File: src/rtl/adc_in_frame.sv
// ADC gain/saturate stage packing samples into tlast-delimited AXI-S frames; adc_valid -> o_tvalid 3 cycles.
// Backpressure is absorbed by a FWFT FIFO; the ADC is never stalled, so samples are dropped (sticky flag) when full.
module adc_in_frame #(
   parameter int FRAME_LEN  = 1024,
   parameter int FIFO_DEPTH = 16,
   parameter int FRAC_BITS  = 30
) (
   input  logic        clk,
   input  logic        rst,
   input  logic [31:0] i_mode,
   input  logic [31:0] i_in_zoom,
   input  logic [15:0] i_adc_data,
   input  logic        i_adc_valid,
   input  logic        i_clr_ovf,
   output logic [15:0] o_tdata,
   output logic        o_tvalid,
   input  logic        i_tready,
   output logic        o_tlast,
   output logic        o_overflow,
   output logic        o_sat,
   output logic [15:0] o_frame_cnt
);

   localparam int IW = $clog2(FRAME_LEN);
   localparam int AW = $clog2(FIFO_DEPTH);
   localparam logic [0:0] ST_IDLE = 1'b0;
   localparam logic [0:0] ST_RUN  = 1'b1;
   localparam logic [IW-1:0] IDX_LAST = IW'(FRAME_LEN - 1);
   localparam logic signed [47:0] SAT_MAX = 48'sd32767;
   localparam logic signed [47:0] SAT_MIN = -48'sd32768;

   logic [0:0]          state_q, state_d;
   logic [7:0]          mode_q, mode_d;
   logic [IW-1:0]       idx_q, idx_d;
   logic                s1_vld_q, s1_vld_d;
   logic [15:0]         s1_raw_q, s1_raw_d;
   logic signed [47:0]  s1_prod_q, s1_prod_d;
   logic                s2_vld_q, s2_vld_d;
   logic [15:0]         s2_dat_q, s2_dat_d;
   logic                s2_last_q, s2_last_d;
   logic [AW:0]         wr_ptr_q, wr_ptr_d;
   logic [AW:0]         rd_ptr_q, rd_ptr_d;
   logic                ovf_q, ovf_d;
   logic                sat_q, sat_d;
   logic [15:0]         frame_cnt_q, frame_cnt_d;
   logic [16:0]         mem_q [FIFO_DEPTH];

   logic [7:0]          mode_in;
   logic                mode_in_ok;
   logic                unused_mode_hi;
   logic                s2_load;
   logic                at_last;
   logic signed [47:0]  scaled;
   logic                clip_hi, clip_lo, clip;
   logic [15:0]         scaled_sat;
   logic                empty, full, pop, push, drop;
   logic [16:0]         rd_entry;

   assign mode_in        = i_mode[7:0];
   assign mode_in_ok     = (mode_in == 8'd1) || (mode_in == 8'd2);
   assign unused_mode_hi = |i_mode[31:8];

   assign s2_load = s1_vld_q && (state_q == ST_RUN);
   assign at_last = (idx_q == IDX_LAST);

   // Arithmetic shift of a signed product floors toward -inf.
   assign scaled     = s1_prod_q >>> FRAC_BITS;
   assign clip_hi    = scaled > SAT_MAX;
   assign clip_lo    = scaled < SAT_MIN;
   assign scaled_sat = clip_hi ? 16'h7FFF : (clip_lo ? 16'h8000 : scaled[15:0]);
   assign clip       = s2_load && (mode_q == 8'd2) && (clip_hi || clip_lo);

   assign empty = (wr_ptr_q == rd_ptr_q);
   assign full  = (wr_ptr_q[AW] != rd_ptr_q[AW]) && (wr_ptr_q[AW-1:0] == rd_ptr_q[AW-1:0]);
   assign pop   = !empty && i_tready;
   assign push  = s2_vld_q && (!full || pop);
   assign drop  = s2_vld_q && full && !pop;

   // Mode is only re-sampled at the frame boundary so a frame is never split across modes.
   always_comb begin
      state_d = state_q;
      mode_d  = mode_q;
      idx_d   = idx_q;
      case (state_q)
         ST_IDLE: begin
            if (mode_in_ok) begin
               state_d = ST_RUN;
               mode_d  = mode_in;
               idx_d   = '0;
            end
         end
         ST_RUN: begin
            if (s2_load) begin
               idx_d = idx_q + IW'(1);
               if (at_last) begin
                  if (mode_in_ok) mode_d = mode_in;
                  else            state_d = ST_IDLE;
               end
            end
         end
         default: state_d = ST_IDLE;
      endcase
   end

   always_comb begin
      s1_vld_d    = i_adc_valid && (state_q == ST_RUN);
      s1_raw_d    = i_adc_data;
      s1_prod_d   = $signed({{32{i_adc_data[15]}}, i_adc_data}) *
                    $signed({{16{i_in_zoom[31]}}, i_in_zoom});
      s2_vld_d    = s2_load;
      s2_dat_d    = (mode_q == 8'd2) ? scaled_sat : s1_raw_q;
      s2_last_d   = at_last;
      wr_ptr_d    = wr_ptr_q + (AW+1)'(push);
      rd_ptr_d    = rd_ptr_q + (AW+1)'(pop);
      ovf_d       = drop || (ovf_q && !i_clr_ovf);
      sat_d       = clip || (sat_q && !i_clr_ovf);
      frame_cnt_d = frame_cnt_q + 16'(push && s2_last_q);
   end

   always_ff @(posedge clk) begin
      if (rst) begin
         state_q     <= ST_IDLE;
         mode_q      <= '0;
         idx_q       <= '0;
         s1_vld_q    <= 1'b0;
         s1_raw_q    <= '0;
         s1_prod_q   <= '0;
         s2_vld_q    <= 1'b0;
         s2_dat_q    <= '0;
         s2_last_q   <= 1'b0;
         wr_ptr_q    <= '0;
         rd_ptr_q    <= '0;
         ovf_q       <= 1'b0;
         sat_q       <= 1'b0;
         frame_cnt_q <= '0;
      end else begin
         state_q     <= state_d;
         mode_q      <= mode_d;
         idx_q       <= idx_d;
         s1_vld_q    <= s1_vld_d;
         s1_raw_q    <= s1_raw_d;
         s1_prod_q   <= s1_prod_d;
         s2_vld_q    <= s2_vld_d;
         s2_dat_q    <= s2_dat_d;
         s2_last_q   <= s2_last_d;
         wr_ptr_q    <= wr_ptr_d;
         rd_ptr_q    <= rd_ptr_d;
         ovf_q       <= ovf_d;
         sat_q       <= sat_d;
         frame_cnt_q <= frame_cnt_d;
      end
   end

   always_ff @(posedge clk) begin
      if (push) mem_q[wr_ptr_q[AW-1:0]] <= {s2_last_q, s2_dat_q};
   end

   assign rd_entry    = mem_q[rd_ptr_q[AW-1:0]];
   assign o_tvalid    = !empty;
   assign o_tdata     = empty ? 16'h0000 : rd_entry[15:0];
   assign o_tlast     = !empty && rd_entry[16];
   assign o_overflow  = ovf_q;
   assign o_sat       = sat_q;
   assign o_frame_cnt = frame_cnt_q;

endmodule

File: config.mk
export PLATFORM = asap7
export DESIGN_NAME = adc_in_frame
export DESIGN_NICKNAME = d
export VERILOG_FILES = /design/src/rtl/adc_in_frame.sv
export SDC_FILE = /design/constraint.sdc
export NUM_CORES = 2
export LEC_CHECK = 0
export BUFFER_PORTS_ARGS = -buffer_cell BUFx2_ASAP7_75t_R
export CAP_MARGIN = 20
export CORE_ASPECT_RATIO = 1.5
export CORE_MARGIN = 1.2
export CORE_UTILIZATION = 50
export CORNER = TC
export DETAILED_ROUTE_END_ITERATION = 10
export GPL_TIMING_DRIVEN = 0
export PLACE_DENSITY = 0.69
export SLEW_MARGIN = 25
export SYNTH_ARGS = -nofsm -noshare
export SYNTH_HDL_FRONTEND = slang
export SYNTH_SLANG_ARGS = --single-unit
export TNS_END_PERCENT = 50
File: constraint.sdc
# times in ps, capacitances in fF
create_clock -name clk -period 1101 [get_ports clk]
set_clock_uncertainty 10 [all_clocks]
set_input_delay 165.15 -clock clk [delete_from_list [all_inputs] [get_ports clk]]
set_output_delay 165.15 -clock clk [all_outputs]
set_load 1 [all_outputs]
==> impl_metrics.json <==
{
  "outcome": "finished clean",
  "viasPerCell": 7.360,
  "arrival_ps": 1153,
  "min_period_over_period_pct": 98.17,
  "maxCapViolCount": 0,
  "tightest_slew_ps": 155.7,
  "die_w_um": 28.18,
  "cts.path.max_buffers": 3,
  "start_kind": "primary input",
  "pre_cts_ws_ps": -159.9,
  "yosys_warnings": 1,
  "path_class": "primary input to register",
  "cts_buffers": 18,
  "syn_area_sq_um": 498.4,
  "yosysTopAreaCell": "DFFHQNx1",
  "vias": 35680,
  "start_util_pct": 50.57,
  "drt_wl_total_mm": 12.96,
  "core_area_sq_um": 985.5,
  "fin_crit_ps": 1081,
  "hold_end": "s2_dat_q[11]",
  "cp-end-kind": "register",
  "antenna_cells": 0,
  "syn-mean-instance-area_sq_um": 0.1141,
  "worstRegToRegCells": 12,
  "yosys.cell_count.top_type": "INVx1",
  "syn_nets": 4910,
  "worst_slack_ps": 20.12,
  "drt-wirelength-per-cell_um": 2.673,
  "port-buffer-count": 78,
  "r2r-start": "wr_ptr_q[1]",
  "slew-limit-headroom_pct": 51.33,
  "synth.yosys.seq_area_share_pct": 21.77,
  "ys.flop_type": "DFFHQNx1",
  "syn_to_final_growth_pct": 5.064,
  "powerDensity_nw_per_um2": 8819,
  "nets": 5021,
  "holdCritPathClass": "register to register",
  "cts_max_level": 1,
  "finalSetupViolations": 0,
  "min_from": "s1_raw_q[11]",
  "p_leak_uw": 0.4469,
  "cts_root_buf": "BUFx8",
  "nFillCells": 5512,
  "drive_gt1_share_pct": 32.12,
  "hold-worst-slack_ps": 41.46,
  "grt_pass1_vias": 33650,
  "holdPathStages": 1,
  "grt_pass1_wl_mm": 19.25,
  "cts_tree": "built",
  "slowest_stage": "FAx1",
  "clock_sinks": 372,
  "drc": 0,
  "path_max_fanout": 16,
  "placed_cells": 4803,
  "antenna_left": 0,
  "path_clk_slew_ps": 19,
  "die_area_sq_um": 1157,
  "dr.pass1.iters": 4,
  "fin_area_sq_um": 523.6,
  "synth.area.top_cells": "DFFHQNx1 22%, FAx1 19%, AND2x2 9.0%",
  "rrSetupSlack_ps": 558,
  "ys_async_sr_fraction_pct": 0,
  "io_pins": 121,
  "drt_iter0_drc": 822,
  "slew_viol_final": 0,
  "crit_top_cell": "FAx1",
  "synth_top_area_share_pct": 21.77,
  "fmax_mhz": 925.2,
  "hold_viol": 0,
  "cts_hold_buf": 0,
  "yosys-top-cells-count": "978 x INVx1, 510 x AND2x2, 456 x FAx1",
  "ys_seq_elements": 372,
  "die_y_um": 41.07,
  "grt_max_degree": 29,
  "syn-instance-count": 4369,
  "place_area_sq_um": 514.4,
  "place_congestion": 0.6783,
  "rsz0062_at_grt": "false",
  "grtUsageTotal_pct": 13.33,
  "instances_no_fill": 4848,
  "insertion_delay_ps": 91,
  "ir_drop_uv": 5768,
  "dpl.hpwl_mm": 10.96,
  "r2r_end": "o_frame_cnt[15]",
  "critPathMaxStageDelay_ps": 81,
  "rows": 142,
  "worstPathRequired_ps": 1173,
  "synthDistinctLibCells": 41,
  "overflow": 0
}
## metrics by stage
stage / util [%] / setup TNS, ps / power [uW]
6_report: 53.13 / 0 / 4618
4_1_cts: 53.11 / 0 / 4628
2_1_floorplan: - / 0 / 3890
3_5_place_dp: 52.20 / -1817 / 4254
3_3_place_gp: 52.20 / -1865 / 4225
5_1_grt: 53.13 / 0 / 4808
## power by group
part	internal (uW)	switching, uW
combinational	1920	1970
sequential	451	5.54
clock	139	137
total	2510	2110
## state kept, by name, indices dropped and copies added (netlist names)
signal,cells
state_q,1
o_sat,1
s2_last_q,1
s2_dat_q,16
wr_ptr_q,5
s1_raw_q,16
s1_prod_q,18
rd_ptr_q,5
mem_q,272
mode_q,8
s1_vld_q,1
o_frame_cnt,16
s2_vld_q,1
idx_q,10
o_overflow,1
## kinds of logic after synthesis
family / share of synthesized area (%)
buf+inv: 12.73
simple gates: 25.66
fa+ha+maj: 20.34
flops: 21.77
compound gates: 14.35
xor+xnor: 5.161
## worst max-delay path, delay by kind of cell
kind            cells  cell delay, ps
compound gates      2              59
xor+xnor            1              34
fa+ha+maj           6             331
buf+inv             7             213
simple gates        9             327
## metal layers
layer | global-route usage, % | vias to the layer above | routed length (um)
M6 | 0.05357 | 21 | 12
M5 | 3.213 | 24 | 480
M1 | - | 12670 | -
M7 | 0.8252 | - | 95
M3 | 32.81 | 2193 | 7545
M4 | 1.573 | 281 | 1132
M2 | 25.34 | 20500 | 3693
## final cells by class
class / instances / area [sq um] / share of cell area, %
Buffer: 279 / 20.63 / 3.940
Clock buffer: 30 / 7.334 / 1.401
Clock inverter: 2 / 0.3937 / 0.07518
Inverter: 978 / 42.79 / 8.173
Multi-Input combinational cell: 2738 / 326.5 / 62.35
Sequential cell: 372 / 108.5 / 20.72
Tap cell: 356 / 10.38 / 1.983
Timing Repair Buffer: 93 / 7.115 / 1.359
## repair_timing
| action | 4_1_cts | 5_1_grt |
|---|---|---|
| endpoints found under the setup margin | 10 | 3 |
| pin swaps | 7 | 5 |
| gates resized for setup | 0 | 10 |
| setup buffers | 14 | 1 |
## worst max path at each step
stage,end,startpoint,slack (ps)
floorplan,s1_prod_q[36],i_adc_data[5],33
global placement,s1_prod_q[36],i_adc_data[5],-164
detailed placement,s1_prod_q[36],i_adc_data[5],-160
CTS,s1_prod_q[40],i_adc_data[7],13
global route,s1_prod_q[40],i_adc_data[5],0.2
finish,s1_prod_q[40],i_adc_data[5],20
## cells in the final DEF (no fill, tap or decap), types with 3 or more instances in the layout
cell	Yosys	routed
OR4x1	19	19
AOI211x1	17	17
XNOR2x1	4	4
OR5x1	10	9
AND3x1	381	381
OR2x2	53	53
OAI21x1	16	16
AOI21x1	290	290
NAND3x1	5	5
BUFx3	3	22
OR3x1	109	109
AO32x1	4	4
OA211x2	157	157
AO21x1	28	28
AND2x2	510	510
NOR3x1	5	5
OA22x2	3	3
OA21x2	87	87
NAND2x1	230	230
FAx1	456	456
BUFx16f	0	16
NOR2x1	103	103
INVx1	978	977
BUFx6f	1	3
BUFx8	0	3
XOR2x2	61	61
BUFx2	276	348
XNOR2x2	95	95
DFFHQNx1	372	372
BUFx10	0	6
AO22x1	4	4
MAJx2	63	63
AND4x1	14	14
BUFx4f	1	4
Note: power is estimated with default switching activity, not from simulation.
